[src/rtl/alu_pkg.sv]
// Shared types for the ALU sequencer: opcodes, FSM states, ALU control bits
// and the opcode-to-control decode.
package alu_pkg;

    typedef enum logic [3:0] {
        OP_ADD = 4'd0,
        OP_SUB = 4'd1,
        OP_XOR = 4'd2,
        OP_INC = 4'd3,
        OP_DEC = 4'd4,
        OP_NOT = 4'd5,
        OP_NEG = 4'd6,
        OP_OR  = 4'd7,
        OP_AND = 4'd8,
        OP_SHL = 4'd9,
        OP_SHR = 4'd10,
        OP_SAR = 4'd11
    } opcode_e;

    typedef enum logic [1:0] {
        ST_IDLE  = 2'd0,
        ST_EXEC  = 2'd1,
        ST_SHIFT = 2'd2,
        ST_RESP  = 2'd3
    } state_e;

    // Field order matches the written control-bit strings, MSB first.
    typedef struct packed {
        logic ci;
        logic nb;
        logic ic;
        logic na;
        logic xo;
        logic no;
    } alu_ctrl_t;

    function automatic logic op_is_legal(input logic [3:0] op);
        return op <= OP_SAR;
    endfunction

    function automatic alu_ctrl_t op_ctrl(input logic [3:0] op);
        alu_ctrl_t c;
        case (op)
            OP_SUB:  c = alu_ctrl_t'(6'b110000);
            OP_XOR:  c = alu_ctrl_t'(6'b001000);
            OP_INC:  c = alu_ctrl_t'(6'b100000);
            OP_DEC:  c = alu_ctrl_t'(6'b010000);
            OP_NOT:  c = alu_ctrl_t'(6'b011000);
            OP_NEG:  c = alu_ctrl_t'(6'b100100);
            OP_OR:   c = alu_ctrl_t'(6'b001010);
            OP_AND:  c = alu_ctrl_t'(6'b011111);
            default: c = alu_ctrl_t'(6'b000000);
        endcase
        return c;
    endfunction

endpackage

[src/rtl/alu_sequencer_alu.sv]
// Combinational 16-bit ALU: optional operand inversion, add-with-carry or
// carry-inhibited XOR/OR, optional output inversion.
module alu_sequencer_alu
    import alu_pkg::*;
#(
    parameter int WIDTH = 16
) (
    input  logic [WIDTH-1:0] a,
    input  logic [WIDTH-1:0] b,
    input  alu_ctrl_t        ctrl,
    output logic [WIDTH-1:0] out,
    output logic             co
);

    logic [WIDTH-1:0] a_m;
    logic [WIDTH-1:0] b_m;
    logic [WIDTH:0]   sum;
    logic [WIDTH-1:0] res;

    always_comb begin
        a_m = ctrl.na ? ~a : a;
        b_m = ctrl.nb ? ~b : b;
        sum = {1'b0, a_m} + {1'b0, b_m} + (WIDTH+1)'(ctrl.ci);
        // With carries inhibited, xo widens the per-bit XOR to an OR.
        if (ctrl.ic) begin
            res = ctrl.xo ? (a_m | b_m) : (a_m ^ b_m);
            co  = 1'b0;
        end else begin
            res = sum[WIDTH-1:0];
            co  = sum[WIDTH];
        end
        out = ctrl.no ? ~res : res;
    end

endmodule

[src/rtl/alu_sequencer.sv]
// Valid/ready front end for the ALU: single-pass ops take one cycle, SHR/SAR
// are built from WIDTH rotate-through-carry passes.
module alu_sequencer
    import alu_pkg::*;
#(
    parameter int WIDTH = 16
) (
    input  logic             clk,
    input  logic             rst_n,
    input  logic             req_valid,
    output logic             req_ready,
    input  logic [3:0]       req_op,
    input  logic [WIDTH-1:0] req_a,
    input  logic [WIDTH-1:0] req_b,
    output logic             rsp_valid,
    input  logic             rsp_ready,
    output logic [WIDTH-1:0] rsp_data,
    output logic             rsp_carry,
    output logic             rsp_err
);

    localparam int CW = (WIDTH > 1) ? $clog2(WIDTH) : 1;
    localparam logic [CW-1:0] LAST = CW'(WIDTH - 1);

    state_e           state_q, state_d;
    logic [3:0]       op_q, op_d;
    logic [WIDTH-1:0] a_q, a_d;
    logic [WIDTH-1:0] b_q, b_d;
    logic             c_q, c_d;
    logic [CW-1:0]    cnt_q, cnt_d;
    logic [WIDTH-1:0] rsp_data_q, rsp_data_d;
    logic             rsp_carry_q, rsp_carry_d;
    logic             rsp_err_q, rsp_err_d;

    logic [WIDTH-1:0] alu_a, alu_b, alu_out;
    logic             alu_co;
    alu_ctrl_t        alu_ctrl;

    // a_q doubles as the shift accumulator; in SHIFT the ALU computes acc+acc+c.
    always_comb begin
        alu_a = a_q;
        if (state_q == ST_SHIFT) begin
            alu_b       = a_q;
            alu_ctrl    = '0;
            alu_ctrl.ci = c_q;
        end else begin
            alu_ctrl = op_ctrl(op_q);
            case (op_q)
                OP_INC, OP_DEC, OP_NOT, OP_NEG: alu_b = '0;
                OP_SHL:                         alu_b = a_q;
                default:                        alu_b = b_q;
            endcase
        end
    end

    alu_sequencer_alu #(.WIDTH(WIDTH)) u_alu (
        .a    (alu_a),
        .b    (alu_b),
        .ctrl (alu_ctrl),
        .out  (alu_out),
        .co   (alu_co)
    );

    always_comb begin
        // NOTE: every *_d gets a default first so no path through the case infers a latch.
        state_d     = state_q;
        op_d        = op_q;
        a_d         = a_q;
        b_d         = b_q;
        c_d         = c_q;
        cnt_d       = cnt_q;
        rsp_data_d  = rsp_data_q;
        rsp_carry_d = rsp_carry_q;
        rsp_err_d   = rsp_err_q;
        case (state_q)
            ST_IDLE: begin
                if (req_valid) begin
                    op_d = req_op;
                    a_d  = req_a;
                    b_d  = req_b;
                    if (req_op == OP_SHR || req_op == OP_SAR) begin
                        c_d     = (req_op == OP_SAR) ? req_a[WIDTH-1] : 1'b0;
                        cnt_d   = '0;
                        state_d = ST_SHIFT;
                    end else begin
                        state_d = ST_EXEC;
                    end
                end
            end
            ST_EXEC: begin
                rsp_data_d  = op_is_legal(op_q) ? alu_out : '0;
                rsp_carry_d = op_is_legal(op_q) ? alu_co : 1'b0;
                rsp_err_d   = !op_is_legal(op_q);
                state_d     = ST_RESP;
            end
            ST_SHIFT: begin
                a_d   = alu_out;
                c_d   = alu_co;
                cnt_d = cnt_q + 1'b1;
                if (cnt_q == LAST) begin
                    rsp_data_d  = alu_out;
                    rsp_carry_d = alu_co;
                    rsp_err_d   = 1'b0;
                    state_d     = ST_RESP;
                end
            end
            default: begin
                if (rsp_ready) state_d = ST_IDLE;
            end
        endcase
    end

    // NOTE: state updates use non-blocking assignments so every flop samples pre-edge values.
    always_ff @(posedge clk or negedge rst_n) begin
        if (!rst_n) begin
            state_q     <= ST_IDLE;
            op_q        <= '0;
            a_q         <= '0;
            b_q         <= '0;
            c_q         <= 1'b0;
            cnt_q       <= '0;
            rsp_data_q  <= '0;
            rsp_carry_q <= 1'b0;
            rsp_err_q   <= 1'b0;
        end else begin
            state_q     <= state_d;
            op_q        <= op_d;
            a_q         <= a_d;
            b_q         <= b_d;
            c_q         <= c_d;
            cnt_q       <= cnt_d;
            rsp_data_q  <= rsp_data_d;
            rsp_carry_q <= rsp_carry_d;
            rsp_err_q   <= rsp_err_d;
        end
    end

    assign req_ready = (state_q == ST_IDLE);
    assign rsp_valid = (state_q == ST_RESP);
    assign rsp_data  = rsp_data_q;
    assign rsp_carry = rsp_carry_q;
    assign rsp_err   = rsp_err_q;

endmodule
[config.mk]
export PLATFORM = ihp-sg13g2
export DESIGN_NAME = alu_sequencer
export DESIGN_NICKNAME = d
export VERILOG_FILES = /design/src/rtl/alu_pkg.sv /design/src/rtl/alu_sequencer_alu.sv /design/src/rtl/alu_sequencer.sv
export SDC_FILE = /design/constraint.sdc
export NUM_CORES = 1
export LEC_CHECK = 0
export ABC_AREA = 1
export CORE_MARGIN = 20
export CORE_UTILIZATION = 35
export DETAILED_ROUTE_END_ITERATION = 8
export DONT_BUFFER_PORTS = 1
export SYNTH_ARGS = -nofsm -noshare
export SYNTH_HDL_FRONTEND = slang
export SYNTH_HIERARCHICAL = 1
export SYNTH_SLANG_ARGS = --single-unit
[constraint.sdc]
create_clock -name clk -period 3.1 [get_ports clk]
set_clock_uncertainty 0.2 [all_clocks]
set_input_delay 0 -clock clk [delete_from_list [all_inputs] [get_ports clk]]
set_output_delay 0 -clock clk [all_outputs]
set_load 0.01 [all_outputs]
==> impl_metrics.csv, run 1 <==
group,metric,value,unit
global_routing,grt-ovfl-total,0,
timing,min_period_over_period,93.17,%
worst_setup_path,slowest_delay,220,ps
route,wl_per_cell,23.45,um
logic_synthesis,synth.distinct_cells,30,
global_routing,grtUsageTotal,6.305,%
final_layout,syn_to_final_growth,23.54,%
global_routing,grt_pass1_wl,27060,um
logic_synthesis,yosys_warnings,4,
worst_setup_path,cp_common_cell,"nand2_2",
route,first_pass_iters,5,
route,drt-vias-per-instance,5.697,
clocking,cts_tree,"done",
die,die_y,193.2,um
logic_synthesis,synth-simple-area-share,32.39,%
worst_setup_path,required,3070,ps
final_layout,mostFrequentLayoutCell,"nand2_1",
worst_setup_path,crit_fanout,4,
route,vias,4261,
worst_setup_path,critPathArrivalTime,2860,ps
final_layout,diodes,0,
run,max_cap_viol_count,0,
timing,final_max_slew_viol_count,0,
run_status,violations,"max-fanout violations",
logic_synthesis,synth_xor_area_share,8.302,%
global_routing,antenna_found_initial,0,
timing,fanout_violations,1,
worst_setup_path,cp_slowest_cell,"dfrbpq_1",
clocking,clock-root-buffer,"buf_8",
placement,portBuffers,0,
die,fp.dieW,193.2,um
clocking,clock_sinks,61,
clocking,htree_levels,4,
final_layout,most-common-layout-cells,"nand2_1, nor2_1, dlygate4sd3_1, nand3_1, inv_1",
global_routing,grt_pass1_vias,4268,
die,die_area,37340,um2
die,taps,0,
worst_setup_path,crit_type,"reg -> reg",
logic_synthesis,synth_comb_area_leader,"simple AND/OR/NAND/NOR gates",
clocking,clk_latency,300,ps
clocking,clkTransAtPathRegs,30,ps
die,coreArea,22500,um2
logic_synthesis,synth_compound_area_share,10.11,%
timing,finalHoldViolations,0,
logic_synthesis,netlist_instances,629,
die,ios,60,
timing,relSlewSlack,89.01,%
placement,hpwl,12870,um
logic_synthesis,ys_seq_area_share,36.37,%
logic_synthesis,yosys_register_bits,61,
route,remaining_drc_errors,0,
logic_synthesis,yosys-mux-area-fraction,3.533,%
die,start_util,36.52,%
final_layout,finish.utilization,45.11,%
timing,period_needed,2888,ps
timing,fin_hold_ws,10.73,ps
logic_synthesis,synth.net_count,669,
placement,globalplace.congestion,0.5167,
timing,max_freq,346.2,MHz
global_routing,grt_max_degree,62,
timing,setup_viol,0,
worst_hold_path,hold_path_class,"in -> reg",
route,ant_nets,0,
die,rows,39,
logic_synthesis,synth_area,8217,um2
final_layout,drive_gt1_share,10.29,%
worst_setup_path,end_kind,"flip-flop",
route,drtIter0Drc,229,
route,wirelength,17540,um
clocking,numCtsBuffers,17,
timing,worstMarginPinSlew,275.6,ps
logic_synthesis,postSynthAreaPerCell,13.06,um2
clocking,clk_path_buf_depth,2,
run_status,status,"finished, violations left",
final_layout,final_nets,787,
worst_setup_path,cp-start-kind,"flip-flop",
flip-flops by register name (all words and copies together), names as in the netlist:
signal,flops
rsp_carry,1
rsp_err,1
b_q,16
c_q,1
a_q,16
state_q,2
op_q,4
rsp_data,16
cnt_q,4
cell usage after synthesis:
| library cell | count | area share, % |
|---|---|---|
| buf_2 | 6 | 0.66 |
| a21o_1 | 3 | 0.46 |
| mux2_1 | 16 | 3.5 |
| nand2b_1 | 5 | 0.55 |
| o21ai_1 | 34 | 3.8 |
| inv_8 | 1 | 0.22 |
| inv_2 | 1 | 0.088 |
| inv_1 | 58 | 3.8 |
| a21oi_2 | 3 | 0.53 |
| nand2_2 | 29 | 3.8 |
| xor2_1 | 27 | 4.8 |
| buf_1 | 10 | 0.88 |
| nor2_2 | 2 | 0.26 |
| buf_16 | 2 | 1.1 |
| nor3_1 | 2 | 0.22 |
| nand4_1 | 1 | 0.13 |
| or2_1 | 2 | 0.22 |
| buf_8 | 7 | 2.0 |
| xnor2_1 | 20 | 3.5 |
| inv_4 | 1 | 0.13 |
| a21oi_1 | 45 | 5.0 |
| dfrbpq_1 | 61 | 36 |
| nand2_1 | 125 | 11 |
| nor2_1 | 88 | 7.8 |
| nand3_1 | 63 | 7.0 |
| buf_4 | 2 | 0.35 |
| and2_1 | 3 | 0.33 |
| nor2b_1 | 8 | 0.88 |
| a22oi_1 | 3 | 0.40 |
| nand2b_2 | 1 | 0.18 |
worst paths after layout:
| path | end | startpoint | cells past startpoint | slack (ps) |
|---|---|---|---|---|
| max | a_q[14] | op_q[1] | 31 | 210 |
| min reg2reg | cnt_q[3] | cnt_q[3] | 2 | 110 |
| max reg2reg | a_q[14] | op_q[1] | 31 | 210 |
| min | b_q[4] | req_b[4] | 2 | 10 |
| min in group asynchronous | a_q[14] | rst_n | 2 | 170 |
| max in group asynchronous | a_q[13] | rst_n | 4 | 1910 |
kinds of logic (layout without fill, tap and decap cells):
| kind of cell | Yosys count | after routing |
|---|---|---|
| buffers and inverters | 88 | 207 |
| AND/OR/NAND/NOR | 329 | 329 |
| XOR/XNOR | 47 | 47 |
| multiplexers | 16 | 16 |
| flip-flops | 61 | 61 |
| AO/OA/AOI/OAI | 88 | 88 |
per-stage QoR:
step	setup TNS, ps	setup slack (ps)	instances	cell area (um2)
after CTS	0	151.0	726	9916
after detailed placement	0	152.7	641	8089
after global routing	-82.93	-28.30	748	10150
after global placement	0	264.0	641	8089
after floorplan	0	376.0	629	8217
final	0	211.7	748	10150
area by class of cell:
cell class / instances / area, um2
timing repair buffer: 126 / 1539
clock inverter: 3 / 16.33
inverter: 61 / 353.8
clock buffer: 17 / 749.3
sequential: 61 / 2997
multi-input combinational: 480 / 4496
fill: 1392 / 12350
layer usage:
layer	wire length [um]	part of all wire (%)	global-route usage, %
Metal5	0	0	0
Metal4	424	2.4	0.07234
Metal3	7321	42	9.610
Metal2	9796	56	16.29
worst max-delay path, delay by kind of cell (launching register included):
kind | cells | cell delay (ps)
DFF | 1 | 220
and+or+nand+nor | 23 | 1500
buffers and inverters | 3 | 190
xor gates and xnor gates | 1 | 220
AOI/OAI and AO/OA | 4 | 430
what timing repair did:
| action | 4_1_cts | 5_1_grt |
|---|---|---|
| resized for setup | 0 | 23 |
| setup endpoints to repair | 0 | 12 |
| setup buffers | 0 | 13 |
| hold buffers | 65 | 0 |
| endpoints found under the hold margin | 104 | 0 |
Power of run 1 is left out: the tool's default activity adds up to more than one toggle a clock period on the data nets, which glitch-free logic cannot reach.
==> run 2: changes to the inputs <==
Settings changed: BUFFER_PORTS_ARGS from default to -buffer_cell sg13g2_buf_2, DONT_BUFFER_PORTS 1 to default.
==> run 2 against run 1 <==
Compared with the run above: wire length down 7.6%; first-iteration DRC count fell by 30%; maximum frequency is 0.42% lower; final cell count rose by 5.6%; the run still ends with max-fanout violations unresolved; via count down 1.1%; die area unchanged; register-to-register slack hardly changed; global-route usage decreased by 0.26 points; worst hold slack better by 43 ps; worst setup slack worse by 12 ps.
==> impl_metrics.csv, run 2 (synthesized netlist as in run 1, its figures left out) <==
group,metric,value,unit
timing,period_needed,2900,ps
timing,finalHoldViolations,0,
worst_setup_path,critPathArrivalTime,2880,ps
worst_setup_path,cp-start-kind,"flip-flop",
die,taps,0,
placement,portBuffers,59,
worst_setup_path,crit_fanout,5,
die,die_area,37340,um2
die,ios,60,
worst_setup_path,cp_slowest_cell,"dfrbpq_2",
run_status,status,"finished, violations left",
clocking,clock_sinks,61,
final_layout,nFillCells,1374,
clocking,numCtsBuffers,17,
global_routing,gr-usage-metal2,14.78,%
route,first_pass_iters,4,
worst_hold_path,hold_path_class,"in -> reg",
final_layout,diodes,0,
global_routing,grt-ovfl-total,0,
run,max_cap_viol_count,0,
clocking,clkTransAtPathRegs,30,ps
global_routing,grt_pass1_vias,4333,
timing,final_max_slew_viol_count,0,
global_routing,grt_max_degree,17,
die,die_y,193.2,um
final_layout,syn_to_final_growth,26.19,%
worst_setup_path,cp_common_cell,"nand2_2",
global_routing,grt-busiest-layer,"Metal2",
clocking,cts_tree,"done",
placement,globalplace.congestion,0.5168,
global_routing,metal4_usage,0,%
placement,hpwl,12960,um
timing,setup_viol,0,
route,remaining_drc_errors,0,
route,ant_nets,0,
clocking,clk_path_buf_depth,2,
run_status,violations,"max-fanout violations",
timing,relSlewSlack,89.69,%
global_routing,grt_pass1_wl,25780,um
timing,worstMarginPinSlew,258.6,ps
clocking,clk_latency,300,ps
worst_setup_path,slowest_delay,200,ps
route,wirelength,16210,um
worst_setup_path,end_kind,"flip-flop",
worst_setup_path,required,3080,ps
final_layout,most-common-layout-cells,"nand2_1, nor2_1, buf_2, nand3_1, inv_1",
clocking,htree_levels,4,
timing,fin_setup_tns,0,ps
global_routing,antenna_found_initial,0,
worst_setup_path,rrSetupSlack,200,ps
route,vias,4212,
final_layout,drive_gt1_share,15.95,%
timing,fanout_violations,1,
timing,min_period_over_period,93.56,%
timing,max_freq,344.8,MHz
worst_setup_path,crit_type,"reg -> reg",
die,rows,39,
die,fp.dieW,193.2,um
die,start_util,36.52,%
timing,fin_hold_ws,53.84,ps
final_layout,final_nets,829,
die,coreArea,22500,um2
route,wl_per_cell,20.52,um
global_routing,use_metal3,9.919,%
global_routing,grtUsageTotal,6.046,%
route,drt-vias-per-instance,5.332,
clocking,clock-root-buffer,"buf_8",
route,drtIter0Drc,161,
final_layout,mostFrequentLayoutCell,"nand2_1",
run 2: final cells by class:
class | instances | area (um2) | area share (%)
clock buffers | 17 | 749.3 | 7.227
repair buffers | 168 | 1782 | 17.18
multi-input cells | 480 | 4478 | 43.18
clock inverters | 3 | 16.33 | 0.1575
flip-flops and latches | 61 | 2992 | 28.85
inverters | 61 | 352.0 | 3.395
run 2: through the flow:
stage | instances | setup slack, ps | utilization, % | instance area (um2)
2_1_floorplan | 629 | 376.0 | - | 8217
3_3_place_gp | 709 | 292.4 | 38.62 | 8691
3_5_place_dp | 709 | 146.3 | 38.62 | 8691
4_1_cts | 778 | 126.2 | 45.58 | 10260
5_1_grt | 790 | -13.03 | 46.08 | 10370
6_report | 790 | 199.6 | 46.08 | 10370
run 2: layer usage:
layer,routed length [um],vias to the layer above
Metal3,7198,35
Metal5,0,-
Metal2,8708,1806
Metal4,305,0
Metal1,-,2371
run 2: path summary, 6_finish.rpt:
check | startpoint | endpoint | cells past startpoint
min | req_b[9] | b_q[9] | 3
max in group asynchronous | rst_n | rsp_data[14] | 5
max reg2reg | state_q[0] | rsp_carry | 30
min in group asynchronous | rst_n | op_q[0] | 2
min reg2reg | rsp_data[11] | rsp_data[11] | 2
max | state_q[0] | rsp_carry | 30
run 2: critical path, delay by kind of cell (launching register included):
family / cells / cell delay, ps
AND/OR/NAND/NOR: 23 / 1670
AO/OA/AOI/OAI: 3 / 340
buffers and inverters: 3 / 270
flip-flops: 1 / 200
XOR/XNOR: 1 / 100
run 2: timing repair:
action                                  CTS  global route
hold buffers                             49             0
hold endpoints to repair                 62             0
resized for setup                         0            10
endpoints found under the setup margin    0             6
setup buffers                             0            12
Power of run 2 is left out for the same reason.
==> run 3: changes to the inputs <==
Settings changed: ABC_AREA 1 to default.
==> run 3 against run 2 <==
Compared with the run above: worst hold slack barely moved; largest cell class unchanged; die area rose by 14%; wire length rose by 31%; via count rose by 28%; the flow finishes with violations (max-fanout violations, negative setup slack).
==> impl_metrics.csv, run 3 <==
group,metric,value,unit
run_status,status,"finished, violations left",
run_status,violations,"max-fanout violations, negative setup slack",
worst_hold_path,hold_path_class,"in -> reg",
global_routing,grt_max_degree,17,
timing,relSlewSlack,86.35,%
route,wirelength,21270,um
final_layout,most-common-layout-cells,"buf_1, buf_2, o21ai_1, mux2_1, dfrbpq_1",
final_layout,drive_gt1_share,15.74,%
worst_setup_path,critPathArrivalTime,3100,ps
die,fp.dieW,206.5,um
logic_synthesis,yosys-mux-area-fraction,11.41,%
timing,period_needed,3131,ps
logic_synthesis,yosys_warnings,4,
logic_synthesis,synth-simple-area-share,20.39,%
worst_setup_path,required,3070,ps
logic_synthesis,ys_seq_area_share,30.81,%
logic_synthesis,synth_comb_area_leader,"simple AND/OR/NAND/NOR gates",
worst_setup_path,rrSetupSlack,-30,ps
die,taps,0,
clocking,clkTransAtPathRegs,30,ps
placement,hpwl,16430,um
worst_setup_path,end_kind,"flip-flop",
logic_synthesis,postSynthAreaPerCell,14.14,um2
worst_setup_path,rr_worst_depth,23,
clocking,clk_latency,300,ps
clocking,clk_path_buf_depth,2,
final_layout,final_nets,935,
timing,min_period_over_period,101.0,%
worst_setup_path,r2r_start,"op_q[2]",
logic_synthesis,synth_xor_area_share,11.22,%
global_routing,grt_pass1_vias,5240,
final_layout,final_area,12320,um2
final_layout,nFillCells,1638,
clocking,cts_tree,"done",
logic_synthesis,synth.area.top_cells,"dfrbpq_1, mux2_1, o21ai_1",
clocking,numCtsBuffers,17,
die,die_y,206.5,um
final_layout,diodes,0,
logic_synthesis,synth.net_count,726,
timing,fanout_violations,1,
global_routing,antenna_found_initial,0,
route,first_pass_iters,4,
timing,rsz0062_at_grt,"yes",
clocking,htree_levels,4,
clocking,clock_sinks,61,
placement,globalplace.congestion,0.4901,
logic_synthesis,synth.distinct_cells,34,
final_layout,syn_to_final_growth,27.05,%
worst_setup_path,setup.worst_path.start,"op_q[2]",
logic_synthesis,synth_top_area_cell,"dfrbpq_1",
final_layout,finish.utilization,45.65,%
worst_setup_path,cp-start-kind,"flip-flop",
global_routing,grt_pass1_wl,32220,um
route,vias,5377,
placement,postPlaceCellArea,10550,um2
logic_synthesis,synth_most_common_cell,"o21ai_1",
logic_synthesis,yosys_register_bits,61,
placement,portBuffers,59,
route,drt-vias-per-instance,6.001,
route,ant_nets,0,
clocking,clock-root-buffer,"buf_8",
timing,max_freq,319.4,MHz
die,start_util,35.93,%
global_routing,grtUsageTotal,6.548,%
timing,fin_ws,-31.17,ps
global_routing,grt-ovfl-total,0,
worst_setup_path,crit_fanout,7,
die,coreArea,26990,um2
route,wl_per_cell,23.74,um
timing,setup_viol,2,
route,drtIter0Drc,208,
worst_setup_path,r2r-end,"a_q[15]",
die,ios,60,
logic_synthesis,netlist_top_cells_count,"o21ai_1, dfrbpq_1, mux2_1",
die,die_area,42630,um2
logic_synthesis,synthFlopType,"dfrbpq_1",
logic_synthesis,synth_compound_area_share,17.82,%
worst_setup_path,crit_type,"reg -> reg",
timing,finalHoldViolations,0,
logic_synthesis,netlist_instances,686,
timing,fin_setup_tns,-45.75,ps
run,max_cap_viol_count,0,
timing,final_max_slew_viol_count,0,
logic_synthesis,netlist.area_leader.share,30.81,%
logic_synthesis,synth_area,9700,um2
final_layout,mostFrequentLayoutCell,"buf_1",
worst_setup_path,worstSetupEndpoint,"a_q[15]",
route,remaining_drc_errors,0,
die,rows,43,
timing,worstMarginPinSlew,342.2,ps
## run 3: timing repair
action / 4_1_cts / 5_1_grt
setup buffers: 4 / 23
endpoints found under the hold margin: 56 / 0
hold buffers: 44 / 0
gates resized for setup: 2 / 25
endpoints found under the setup margin: 10 / 20
pin swaps: 7 / 21
## run 3: cell type report
type,count,area (um2),area share (%)
repair buffers,244,2379,19.30
multi-input cells,534,5982,48.54
clock buffers,17,749.3,6.081
flip-flops and latches,61,2996,24.31
inverters,37,201.4,1.634
clock inverters,3,16.33,0.1325
## run 3: kinds of logic after synthesis
family	Yosys count
AND/OR/NAND/NOR	226
flip-flops	61
AO/OA/AOI/OAI	172
XOR/XNOR	75
buffers and inverters	91
multiplexers	61
## run 3: metal layers
metal | GRT usage, % | wire length, um | vias up
Metal5 | 0 | 11 | -
Metal1 | - | - | 2792
Metal3 | 10.40 | 9291 | 119
Metal4 | 0 | 659 | 4
Metal2 | 16.47 | 11310 | 2462
## run 3: worst max-delay path: stages (launching register included)
cell and delay, ps:
dfrbpq_2 210, nor2b_1 80, a221oi_1 160, buf_4 170
nand2_2 60, o21ai_1 60, buf_2 130, o21ai_1 70
a221oi_1 160, a21oi_1 70, a221oi_1 240, nor2b_1 80
a221oi_1 140, buf_2 130, a22oi_1 90, nor3_2 100
o21ai_1 70, a21o_2 150, and4_1 100, nor4_2 150
xor2_1 150, mux2_1 130, nor2_1 30, a21oi_1 70
## run 3: through the flow
| stage | hold WS [ps] | worst slack [ps] | instances |
|---|---|---|---|
| 3_5_place_dp | -16.90 | -154.0 | 807 |
| 4_1_cts | 29.84 | 3.501 | 875 |
| 6_report | 54.07 | -31.17 | 896 |
| 3_3_place_gp | -20.28 | -88.87 | 807 |
| 2_1_floorplan | -104.4 | 39.29 | 686 |
| 5_1_grt | 29.86 | -183.2 | 896 |
## run 3: how the worst min path moves through the flow
stage,from,end,slack (ps),cells after the start
global placement,req_op[3],op_q[3],-20,3
detailed placement,req_op[3],op_q[3],-20,3
CTS,req_b[10],b_q[10],30,3
finish,req_b[8],b_q[8],50,3
floorplan,rst_n,a_q[0],-100,0
global route,req_b[12],b_q[12],30,3
Power of run 3 is left out for the same reason.
